--- config.mk ---
export PLATFORM = ihp-sg13g2
export DESIGN_NAME = display_scan_ctrl
export DESIGN_NICKNAME = d
export VERILOG_FILES = /design/src/rtl/disp_pkg.sv /design/src/rtl/scan_prescaler.sv /design/src/rtl/display_scan_ctrl.sv
export SDC_FILE = /design/constraint.sdc
export NUM_CORES = 1
export LEC_CHECK = 0
export ABC_AREA = 1
export BUFFER_PORTS_ARGS = -buffer_cell sg13g2_buf_4
export CORE_MARGIN = 17
export CORE_UTILIZATION = 51
export CTS_CLUSTER_DIAMETER = 30
export DETAILED_ROUTE_END_ITERATION = 16
export PLACE_DENSITY = 0.76
export SLEW_MARGIN = 20
export SYNTH_ARGS = -nofsm -noshare
export SYNTH_HDL_FRONTEND = slang
export SYNTH_SLANG_ARGS = --single-unit
--- constraint.sdc ---
create_clock -name clk -period 1.38 [get_ports clk]
set_input_delay 0.069 -clock clk [delete_from_list [all_inputs] [get_ports clk]]
set_output_delay 0.069 -clock clk [all_outputs]
set_load 0.005 [all_outputs]
--- src/rtl/disp_pkg.sv ---
// Shared constants and helpers for the four-digit display scanner.
// Codes 14 and 15 are reserved by the downstream decoder for blank and minus.
package disp_pkg;

   localparam int unsigned NUM_DIGITS          = 4;
   localparam int unsigned DEFAULT_REFRESH_DIV = 100000;
   localparam logic [3:0]  BLANK_CODE          = 4'd14;
   localparam logic [3:0]  MINUS_CODE          = 4'd15;

   typedef logic [1:0]  digit_idx_t;
   typedef logic [15:0] digit_word_t;

   // Pick nibble k out of a packed four-digit word.
   function automatic logic [3:0] digit_of(
      input digit_word_t v,
      input digit_idx_t  k
   );
      return v[{k, 2'b00} +: 4];
   endfunction

endpackage

--- src/rtl/scan_prescaler.sv ---
// Free-running dwell counter for the display scanner.
// Emits a one-cycle wrap strobe on the last cycle of each dwell period.
module scan_prescaler #(
   parameter int unsigned DIV = 4
) (
   input  logic clk_i,
   input  logic rst_i,
   output logic wrap_o
);

   localparam int unsigned   CW   = (DIV > 1) ? $clog2(DIV) : 1;
   localparam logic [CW-1:0] LAST = CW'(DIV - 1);

   logic [CW-1:0] cnt_q;
   logic [CW-1:0] cnt_d;

   // Strobe on the terminal count and fold back to zero on the same edge.
   always_comb begin
      wrap_o = (cnt_q == LAST);
      cnt_d  = wrap_o ? '0 : cnt_q + CW'(1);
   end

   // Counter register.
   always_ff @(posedge clk_i or posedge rst_i) begin
      if (rst_i) cnt_q <= '0;
      else       cnt_q <= cnt_d;
   end

endmodule

--- src/rtl/display_scan_ctrl.sv ---
// Multiplexed four-digit display scanner with frame-aligned double buffering.
// New digits are staged and only swapped in at the digit 3 -> 0 boundary.
module display_scan_ctrl
   import disp_pkg::*;
#(
   parameter int unsigned REFRESH_DIV = DEFAULT_REFRESH_DIV
) (
   input  logic        clk,
   input  logic        rst,
   input  logic [15:0] digits_in,
   input  logic        load,
   input  logic        blank_lz,
   output logic [1:0]  digit_sel,
   output logic [3:0]  num,
   output logic        pending,
   output logic        load_ack,
   output logic        frame_tick
);

   logic        wrap;
   logic        commit;
   digit_idx_t  idx_q,    idx_d;
   digit_word_t shadow_q, shadow_d;
   digit_word_t staged_q, staged_d;
   logic        pend_q,   pend_d;
   logic        ack_q,    ack_d;
   logic        tick_q,   tick_d;
   logic [NUM_DIGITS-1:0] lz;

   scan_prescaler #(
      .DIV (REFRESH_DIV)
   ) u_presc (
      .clk_i  (clk),
      .rst_i  (rst),
      .wrap_o (wrap)
   );

   // Advance the scan, stage loads, and swap buffers at the frame edge.
   always_comb begin
      commit   = wrap && (idx_q == digit_idx_t'(NUM_DIGITS - 1));
      idx_d    = wrap ? idx_q + 2'd1 : idx_q;
      staged_d = load ? digits_in : staged_q;
      pend_d   = pend_q | load;
      shadow_d = shadow_q;
      ack_d    = 1'b0;
      tick_d   = commit;
      if (commit && pend_d) begin
         shadow_d = staged_d;
         pend_d   = 1'b0;
         ack_d    = 1'b1;
      end
   end

   // State registers; pulses are registered so they line up with digit 0.
   always_ff @(posedge clk or posedge rst) begin
      if (rst) begin
         idx_q    <= '0;
         shadow_q <= '0;
         staged_q <= '0;
         pend_q   <= 1'b0;
         ack_q    <= 1'b0;
         tick_q   <= 1'b0;
      end else begin
         idx_q    <= idx_d;
         shadow_q <= shadow_d;
         staged_q <= staged_d;
         pend_q   <= pend_d;
         ack_q    <= ack_d;
         tick_q   <= tick_d;
      end
   end

   // A digit is a leading zero if it and every digit above it are zero.
   always_comb begin
      lz[3] = (shadow_q[15:12] == 4'd0);
      lz[2] = lz[3] && (shadow_q[11:8] == 4'd0);
      lz[1] = lz[2] && (shadow_q[7:4] == 4'd0);
      lz[0] = 1'b0;
   end

   // Present the active digit to the decoder.
   always_comb begin
      digit_sel  = idx_q;
      num        = digit_of(shadow_q, idx_q);
      if (blank_lz && lz[idx_q]) num = BLANK_CODE;
      pending    = pend_q;
      load_ack   = ack_q;
      frame_tick = tick_q;
   end

endmodule

== After elaboration in Yosys (flattened, before gate mapping) ==
Index checks and enable logic that the tools add are counted.

* Bits in registers: 54
* Output and inout port bits: 9
* Logic and storage cells: 29
* Input bits: 20

* Bitwise logic cells: 1
* Magnitude comparators: 1
* Add/sub/neg operators: 2
* Reductions and logical operators: 8
* Shift operators: 1
* Mux-type cells: 7
* Eq/ne operators: 2

{| class="wikitable"
|+ Operators by type and width
! kind !! number
|-
| adder 17 x 1 -> 17 bit, second input constant || 1
|-
| == test 17 bit, second input constant || 1
|-
| 2-to-1 mux 17 bit || 1
|-
| 2-to-1 mux 16 bit || 1
|-
| indexed part select 16 x 5 -> 4 bit || 1
|-
| zero test 4 bit || 3
|-
| logical AND 1 bit || 5
|-
| 2-to-1 mux 4 bit || 1
|-
| < comparator 2 x 3 -> 1 bit, second input constant || 1
|-
| 2-to-1 mux 1 bit || 3
|-
| adder 2 x 1 -> 2 bit, second input constant || 1
|-
| binary-select mux 1 bit (select 2 bit) || 1
|-
| == test 2 bit, second input constant || 1
|-
| bitwise OR 1 bit || 1
|}

== Longest topological paths before layout ==
Gate-level depths: netlist (run 1).

* Depth in word-level cells: 7
* Mapped depth: 10
* Mapped depth without buffers: 9

== Hierarchy ==
A second synthesis (run 1) with hierarchy kept.

* Cell total of the unflattened synthesis: 280
* Area, all modules: 4497.9 um2

{| class="wikitable"
|+ Modules (own cells, without submodules)
! module !! sequential area each (um2) !! area an instance (um2) !! cells an instance !! times used
|-
| display_scan_ctrl || 1812.6 || 3113.5 || 201 || 1
|-
| scan_prescaler || 832.8 || 1384.4 || 79 || 1
|}

== Worst setup path after synthesis (run 1) ==
Ideal clock, no wire load.

* Path type: reg-to-reg
* Start: register u_presc.cnt_q[0]
* End: register u_presc.cnt_q[16]
* Setup slack: 0.029 ns
* Required time: 1.261 ns
* Clock period less this slack: 1.351 ns
* Library setup time: 0.119 ns
* Stages on the path, launching flop included: 10
* Path buffers: 0
* Arrival time: 1.232 ns
* Cells stage by stage: dfrbpq_1 nand2_2 nor3_2 nand4_1 nor3_2 nand4_1 nor3_2 nand2_2 nand2b_2 nor2b_2

* Longest elaborated chain between the ends: 2
* Elaborated cells on any way between the ends: 3
* Those cells by class: add/sub (1); eq/ne (1); mux (1)

{| class="wikitable"
|+ RTL lines
! element !! RTL line !! source
|-
| start: declaration || scan_prescaler.sv:14 || <nowiki>logic [CW-1:0] cnt_q;</nowiki>
|-
| start signal: assignment || scan_prescaler.sv:26 || <nowiki>else cnt_q <= cnt_d;</nowiki>
|-
| adder 17 x 1 -> 17 bit / == test 17 bit (equally long branches) || scan_prescaler.sv:20, scan_prescaler.sv:19 ||
|-
| 2-to-1 mux 17 bit (*) || scan_prescaler.sv:20 || <nowiki>cnt_d = wrap_o ? '0 : cnt_q + CW'(1);</nowiki>
|-
| named net u_presc.cnt_d[16] || scan_prescaler.sv:15 || <nowiki>logic [CW-1:0] cnt_d;</nowiki>
|}

The timed path passes the listed nets; every way through them passes the cells marked *.
A chain may end at the register's enable or synchronous reset.

== Final worst setup path (run 1) ==
* Start: register u_presc.cnt_q[1]
* End: register u_presc.cnt_q[16]

The elaborated chain is that of the path after synthesis.

==> results_dict.tcl, run 1 <==
set metrics [dict create \
    antenna_left 0 \
    final_cell_mix "58 x inv_1, 51 x dfrbpq_1, 43 x nand2_1" \
    grt_antenna_before_repair 0 \
    routabilityCongestion 0.488 \
    routedWlPerCell_um 19.9 \
    fp.coreArea_mm2 0.00836 \
    fmax_mhz 720 \
    outcome "finished, violations left" \
    die_w_um 127 \
    n_antenna_cell 0 \
    cts_hold_buffers 0 \
    wl_mm 6.68 \
    min-delay-start "digits_in[6]" \
    hpwl_mm 5.12 \
    synth-seq-cells 54 \
    crit_path_max_fanout 4 \
    yosysTopAreaCellShare_pct 60.3 \
    worst_ep_arrival_time_ns 1.51 \
    cts_root_buf "buf_4" \
    worstRegToRegCells 9 \
    syn-num-nets 290 \
    h-tree-depth 3 \
    rows 24 \
    synth_top_cell_by_area "dfrbpq_1" \
    fillCellCount 454 \
    grt_pass1_wl_mm 10.8 \
    taps 0 \
    syn_area_mm2 0.00438 \
    fp.dieH_um 127 \
    tightest_slew_ns 0.233 \
    initial_core_util_pct 52.4 \
    power.leakage_nw 223 \
    r2r_slack_ns -0.009 \
    synth.distinct_cells 22 \
    fin_nets 355 \
    avgSynthCellArea_um2 16.2 \
    setup_ws_ns -0.00862 \
    total_power_mw 2.81 \
    crit_path_start_kind "register" \
    fanout_violations 0 \
    cts_num_sinks 54 \
    track_usage_pct 6.13 \
    area_delta_synth_final_pct 17.8 \
    dr.pass1.iters 4 \
    crit_chain "nand2_2 > nor3_2 > nand4_1 > nor3_2 > nand4_1 > nor3_2 > nand2_2 > nand2b_2 > nor2b_2" \
    cts.path.max_buffers 2 \
    drt_iter0_markers 74 \
    path_clk_slew_ns 0.05 \
    vias_per_cell 5.45 \
    cpMostUsedCell "nor3_2" \
    synth_warnings 1 \
    cp_slowest_cell "dfrbpq_2" \
    die_area_mm2 0.0161 \
    grt_pass1_vias 1838 \
    globalRouteOverflowTotal 0 \
    port_buffers 28 \
    fin_skew_ns 0.00510 \
    drc_errors 0 \
    violations "setup timing" \
    hp-class "primary input to register" \
    max-slew-margin-rel_pct 90.7 \
    grt_max_degree 9 \
    critPathKind "register to register" \
    drv_slew 0 \
    required_ns 1.50 \
    maxCapViolCount 0 \
    final_common_cell "inv_1" \
    fin_crit_sh_pct 101 \
    critical-path-max-stage-delay_ns 0.20 \
    p_per_area_mw_per_mm2 544 \
    clk_latency_ns 0.24 \
    cts_tree "built" \
    hold_violations 0 \
    drive_gt1_share_pct 16.4 \
    numCtsBuffers 9 \
    io_pins 29 \
    ys_seq_area_share_pct 60.3 \
    setup_viol 2 \
    crit_path_end_kind "register" \
    r2r-end "u_presc.cnt_q[16]$_DFF_PP0_" \
    worstHoldPathCells 5 \
    regToRegStartpoint "u_presc.cnt_q[1]$_DFF_PP0_" \
    netlist_instances 270 \
    worstHoldEndpoint "staged_q[6]$_DFF_PP0_" \
    synth_top_cells_by_area "dfrbpq_1 60%, nand2_1 7.5%, inv_1 7.0%, a21oi_1 4.6%, o21ai_1 4.3%" \
    vias 1826 \
    rsz0062_at_grt "yes" \
    fin_crit_ns 1.39 \
    place_worst_setup_slack_ns 0.0381 \
    ir_drop_mv 5.29 \
]
## cells in the mapped netlist
cell type	instances
inv_1	56
dfrbpq_1	54
nand2_1	45
a21oi_1	22
o21ai_1	21
nor2_1	15
nand3_1	10
buf_1	7
nor3_1	7
nand4_1	6
xnor2_1	6
nor2b_1	5
nor3_2	3
a22oi_1	2
nand2_2	2
nand2b_1	2
xor2_1	2
a221oi_1	1
and2_1	1
nand2b_2	1
nor2b_2	1
or4_1	1
## cell type report
cell class | count | area [um2] | area share [%]
inverter | 56 | 305 | 5.91
clock buffer | 9 | 131 | 2.53
multi-input combinational | 153 | 1400 | 27.1
timing repair buffer | 61 | 668 | 12.9
sequential | 54 | 2650 | 51.4
clock inverter | 2 | 10.9 | 0.211
## timing repair
action                                  4_1_cts  5_1_grt
hold endpoints to repair                      0        0
setup buffers                                 0        7
endpoints found under the setup margin        0       20
gates resized for setup                       0       10
## how the worst max path moves through the flow
stage,startpoint,cells past startpoint,slack [ns],to
final,u_presc.cnt_q[1]$_DFF_PP0_,9,-0.009,u_presc.cnt_q[16]$_DFF_PP0_
after detailed placement,u_presc.cnt_q[0]$_DFF_PP0_,9,0.04,shadow_q[11]$_DFFE_PP0P_
after global placement,u_presc.cnt_q[0]$_DFF_PP0_,9,0.1,shadow_q[2]$_DFFE_PP0P_
after global routing,u_presc.cnt_q[0]$_DFF_PP0_,9,-0.09,u_presc.cnt_q[16]$_DFF_PP0_
after CTS,u_presc.cnt_q[0]$_DFF_PP0_,9,0.02,shadow_q[11]$_DFFE_PP0P_
after floorplan,u_presc.cnt_q[0]$_DFF_PP0_,9,0.03,u_presc.cnt_q[16]$_DFF_PP0_
## report_power, final
group / switching, mW / internal, mW
registers: 0.00677 / 2.13
clock network: 0.318 / 0.245
logic: 0.0577 / 0.0477
## sequential cells by signal (all words and copies together), names as in the netlist
name           cells
staged_q          16
shadow_q          16
digit_sel          2
u_presc.cnt_q     17
pending            1
frame_tick         1
load_ack           1
## stage by stage
stage	hold WS, ns	util, %	cell area (um2)	std cells	TNS [ns]
3_3_place_gp	0.269	59.1	4940	317	0
6_report	0.0724	61.7	5160	335	-0.00902
4_1_cts	0.0639	60.8	5090	328	0
5_1_grt	0.0653	61.7	5160	335	-0.293
2_1_floorplan	0.224	-	4380	270	0
3_5_place_dp	0.272	59.1	4940	317	0
## metal layers
layer   vias to the layer above  part of all wire [%]  wire length [um]  GRT usage [%]
Metal5                        -                     0                 0              0
Metal4                        0                   1.5               101              0
Metal3                       21                    42              2780           9.57
Metal2                      783                    57              3800           15.7
Metal1                     1022                     -                 -              -
## worst max-delay path: cells and delay by family (launching register included)
kind             cells  cell delay (ns)
DFF                  1             0.20
and+or+nand+nor      9             1.08
## kinds of logic after synthesis
family          synth area share, %
compound gates                 9.73
xor+xnor                       2.65
buf+inv                        8.11
flops                          60.3
simple gates                   19.2
(Power assumes the default switching activity.)
==> run 2: changes to the inputs <==
--- a/config.mk
+++ b/config.mk
@@ -8,10 +8,10 @@
 export ABC_AREA = 1
 export BUFFER_PORTS_ARGS = -buffer_cell sg13g2_buf_4
 export CORE_MARGIN = 17
-export CORE_UTILIZATION = 51
+export CORE_UTILIZATION = 60
 export CTS_CLUSTER_DIAMETER = 30
 export DETAILED_ROUTE_END_ITERATION = 16
-export PLACE_DENSITY = 0.76
+export PLACE_DENSITY = 0.85
 export SLEW_MARGIN = 20
 export SYNTH_ARGS = -nofsm -noshare
 export SYNTH_HDL_FRONTEND = slang
==> constraint.sdc (replaced) <==
create_clock -name clk -period 1.7 [get_ports clk]
set_input_delay 0.34 -clock clk [delete_from_list [all_inputs] [get_ports clk]]
set_output_delay 0.34 -clock clk [all_outputs]
set_load 0.005 [all_outputs]
==> results_dict.tcl, run 2 (same netlist as run 1, synthesis figures left out) <==
set metrics [dict create \
    outcome "completed" \
    total_power_mw 2.27 \
    cts_root_buf "buf_4" \
    dp.cells 313 \
    grt_pass1_vias 1811 \
    cts_num_sinks 54 \
    drt_iter0_markers 107 \
    cp_slowest_cell "dfrbpq_1" \
    cts_resized 0 \
    path_clk_slew_ns 0.05 \
    tightest_slew_ns 0.213 \
    crit_chain "buf_1 > nand2_1 > a21oi_1 > nand3_1 > nand3_1 > buf_4" \
    drc_errors 0 \
    required_ns 1.36 \
    final_cell_mix "58 x inv_1, 54 x dfrbpq_1, 45 x nand2_1" \
    crit_path_start_kind "register" \
    dr.pass1.iters 4 \
    fin_nets 344 \
    wl_metal4_um 210 \
    fanout_violations 0 \
    hp-class "register to register" \
    fp.coreArea_mm2 0.00707 \
    cts_hold_buffers 0 \
    fp.dieH_um 119 \
    clk_latency_ns 0.23 \
    crit_family "simple AND/OR/NAND/NOR gates" \
    ir_drop_mv 6.20 \
    fin_tns_setup_ns 0 \
    place_worst_setup_slack_ns 0.239 \
    critPathKind "register to primary output" \
    die_area_mm2 0.0143 \
    crit_path_max_fanout 8 \
    drv_slew 0 \
    taps 0 \
    grt_pass1_wl_mm 11.1 \
    routedWlPerCell_um 20.5 \
    crit_path_end_kind "primary output" \
    grt_max_degree 9 \
    finalNonFillerCells 324 \
    vias 1829 \
    routedLengthmetal2_mm 3.61 \
    h-tree-depth 3 \
    place_area_mm2 0.00490 \
    path_buf_inv 2 \
    fin_skew_ns 0.00444 \
    cts.path.max_buffers 2 \
    critical-path-max-stage-delay_ns 0.21 \
    wl_metal3_mm 2.79 \
    n_antenna_cell 0 \
    largestRegisters "u_presc.cnt_q (17), shadow_q (16), staged_q (16)" \
    whs_ns 0.283 \
    final_area_mm2 0.00504 \
    grt_antenna_before_repair 0 \
    antenna_left 0 \
    setup_ws_ns 0.216 \
    fmax_mhz 674 \
    finish.utilization_pct 71.4 \
    worst_ep_arrival_time_ns 1.14 \
    cpMostUsedCell "nand3_1" \
    largest_register "u_presc.cnt_q" \
    p_per_area_mw_per_mm2 450 \
    rows 22 \
    post_cts.repair.setup_buffers 0 \
    globalRouteOverflowTotal 0 \
    setup_viol 0 \
    numCtsBuffers 9 \
    initial_core_util_pct 62.0 \
    hold_violations 0 \
    wl_mm 6.63 \
    fillCellCount 336 \
    final_common_cell "inv_1" \
    io_pins 29 \
    area_delta_synth_final_pct 15.0 \
    largest_register_ffs 17 \
    routabilityCongestion 0.486 \
    drive_gt1_share_pct 13.9 \
    vias_per_cell 5.65 \
    fin_crit_ns 1.48 \
    rsz0062_at_grt "no" \
    cts_tree "built" \
    maxCapViolCount 0 \
    port_buffers 28 \
    die_w_um 119 \
    power.leakage_nw 153 \
    fin_crit_sh_pct 87.3 \
    track_usage_pct 6.92 \
    hpwl_mm 5.35 \
    max-slew-margin-rel_pct 91.5 \
]
[run 2: report_power, final]
group	switching [mW]	internal (mW)	total [mW]
clock network	0.250	0.199	0.449
logic	0.0484	0.0372	0.0856
registers	0.00570	1.73	1.74
[run 2: worst paths after layout]
check / from / endpoint / slack (ns) / cells past startpoint
setup reg to reg: u_presc.cnt_q[0]$_DFF_PP0_ / u_presc.cnt_q[16]$_DFF_PP0_ / 0.23 / 9
setup / recovery: digit_sel[0]$_DFFE_PP0P_ / num[1] / 0.22 / 6
hold reg to reg: u_presc.cnt_q[1]$_DFF_PP0_ / u_presc.cnt_q[1]$_DFF_PP0_ / 0.28 / 1
max in group asynchronous: rst / shadow_q[7]$_DFFE_PP0P_ / 0.91 / 4
min in group asynchronous: rst / staged_q[6]$_DFF_PP0_ / 0.37 / 2
hold / removal: u_presc.cnt_q[1]$_DFF_PP0_ / u_presc.cnt_q[1]$_DFF_PP0_ / 0.28 / 1
[run 2: per-layer routing]
layer	GRT usage, %	up-vias	part of all wire [%]
Metal5	0	-	0.27
Metal4	0	2	3.2
Metal3	10.4	42	42
Metal2	18.3	787	55
Metal1	-	998	-
[run 2: cell type report]
type,instances,area (um2),area share (%)
clock inverters,2,10.9,0.216
inverters,56,305,6.05
multi-input cells,153,1380,27.4
clock buffers,9,131,2.59
repair buffers,50,568,11.3
flip-flops and latches,54,2650,52.5
==> run 3: changes to the inputs <==
--- a/config.mk
+++ b/config.mk
@@ -6,7 +6,7 @@
 export NUM_CORES = 1
 export LEC_CHECK = 0
 export ABC_AREA = 1
-export BUFFER_PORTS_ARGS = -buffer_cell sg13g2_buf_4
+export BUFFER_PORTS_ARGS = -buffer_cell sg13g2_buf_1
 export CORE_MARGIN = 17
 export CORE_UTILIZATION = 60
 export CTS_CLUSTER_DIAMETER = 30
==> results_dict.tcl, run 3 (same netlist as run 1, synthesis figures left out) <==
set metrics [dict create \
    outcome "completed" \
    fin_crit_sh_pct 87.2 \
    worstHoldPathCells 1 \
    antenna_left 0 \
    dp.cells 312 \
    power.leakage_nw 163 \
    fin_tns_setup_ns 0 \
    drv_slew 0 \
    hp-class "register to register" \
    die_area_mm2 0.0143 \
    dr.pass1.iters 4 \
    drc_errors 0 \
    largest_register_ffs 17 \
    critical-path-max-stage-delay_ns 0.21 \
    ir_drop_mv 4.74 \
    r2r-end "u_presc.cnt_q[16]$_DFF_PP0_" \
    regToRegStartpoint "u_presc.cnt_q[0]$_DFF_PP0_" \
    startpoint "digit_sel[0]$_DFFE_PP0P_" \
    maxCapViolCount 0 \
    total_power_mw 2.26 \
    vias 1791 \
    fp.coreArea_mm2 0.00707 \
    place_area_mm2 0.00469 \
    fp.dieH_um 119 \
    largestRegisters "u_presc.cnt_q (17), shadow_q (16), staged_q (16)" \
    grt_pass1_vias 1835 \
    cts_hold_buffers 0 \
    numCtsBuffers 9 \
    cp_slowest_cell "dfrbpq_1" \
    r2r_slack_ns 0.23 \
    required_ns 1.36 \
    fin_skew_ns 0.00467 \
    path_clk_slew_ns 0.05 \
    fin_nets 343 \
    fmax_mhz 674 \
    final_common_cell "inv_1" \
    drive_gt1_share_pct 5.26 \
    crit_path_end_kind "primary output" \
    setup_viol 0 \
    largest_register "u_presc.cnt_q" \
    fanout_violations 0 \
    worst_ep_arrival_time_ns 1.14 \
    rsz0062_at_grt "no" \
    cts_resized 0 \
    setup_ws_ns 0.217 \
    hold_violations 0 \
    hpwl_mm 5.20 \
    routedWlPerCell_um 20.3 \
    routabilityCongestion 0.486 \
    cts_num_sinks 54 \
    vias_per_cell 5.54 \
    crit_path_max_fanout 7 \
    final_area_mm2 0.00483 \
    drt_iter0_markers 112 \
    die_w_um 119 \
    io_pins 29 \
    place_worst_setup_slack_ns 0.263 \
    grt_pass1_wl_mm 11.1 \
    h-tree-depth 3 \
    min-delay-start "u_presc.cnt_q[1]$_DFF_PP0_" \
    fillCellCount 339 \
    taps 0 \
    rows 22 \
    final_cell_mix "58 x inv_1, 54 x dfrbpq_1, 48 x buf_1" \
    cts_root_buf "buf_4" \
    worstHoldEndpoint "u_presc.cnt_q[1]$_DFF_PP0_" \
    finish.utilization_pct 68.4 \
    globalRouteOverflowTotal 0 \
    cts.path.max_buffers 2 \
    p_per_area_mw_per_mm2 467 \
    grt_max_degree 9 \
    initial_core_util_pct 62.0 \
    area_delta_synth_final_pct 10.2 \
    worstRegToRegCells 9 \
    track_usage_pct 7.03 \
    fin_crit_ns 1.48 \
    post_cts.repair.setup_buffers 0 \
    tightest_slew_ns 0.221 \
    crit_chain "buf_1 > nand2_1 > inv_1 > a221oi_1 > nand2_1 > buf_1" \
    wl_mm 6.54 \
    critPathKind "register to primary output" \
    n_antenna_cell 0 \
    port_buffers 28 \
    clk_latency_ns 0.23 \
    whs_ns 0.289 \
    max-slew-margin-rel_pct 91.2 \
    finalNonFillerCells 323 \
    cts_tree "built" \
    grt_antenna_before_repair 0 \
    crit_path_start_kind "register" \
]
==> run 3: layout make-up <==
class / count / area, um2 / area share (%)
clock buffer: 9 / 131 / 2.70
inverter: 56 / 305 / 6.31
multi-input combinational: 153 / 1380 / 28.6
clock inverter: 2 / 10.9 / 0.225
sequential: 54 / 2650 / 54.8
timing repair buffer: 49 / 357 / 7.40
==> run 3: worst max-delay path: cells and delay by family, from the launching register on <==
kind                   cells  cell delay (ns)
AO/OA/AOI/OAI              1             0.19
buffers and inverters      3             0.31
flip-flops                 1             0.21
AND/OR/NAND/NOR            2             0.20
==> run 3: worst max-delay path by stage <==
stage / to
2_1_floorplan: digit_sel[0]$_DFFE_PP0P_
3_3_place_gp: u_presc.cnt_q[16]$_DFF_PP0_
3_5_place_dp: u_presc.cnt_q[16]$_DFF_PP0_
4_1_cts: num[2]
5_1_grt: u_presc.cnt_q[16]$_DFF_PP0_
6_report: num[2]
==> run 3: power breakdown <==
| group | internal [mW] | switching, mW |
|---|---|---|
| Combinational | 0.0228 | 0.0473 |
| Clock | 0.199 | 0.253 |
| Sequential | 1.73 | 0.00525 |
| Total | 1.95 | 0.305 |
==> run 3: per-layer routing <==
metal / vias up / wire length [um] / global-route usage (%)
Metal1: 1000 / - / -
Metal3: 18 / 2770 / 10.7
Metal5: - / 0 / 0
Metal4: 0 / 68 / 0
Metal2: 773 / 3710 / 18.4
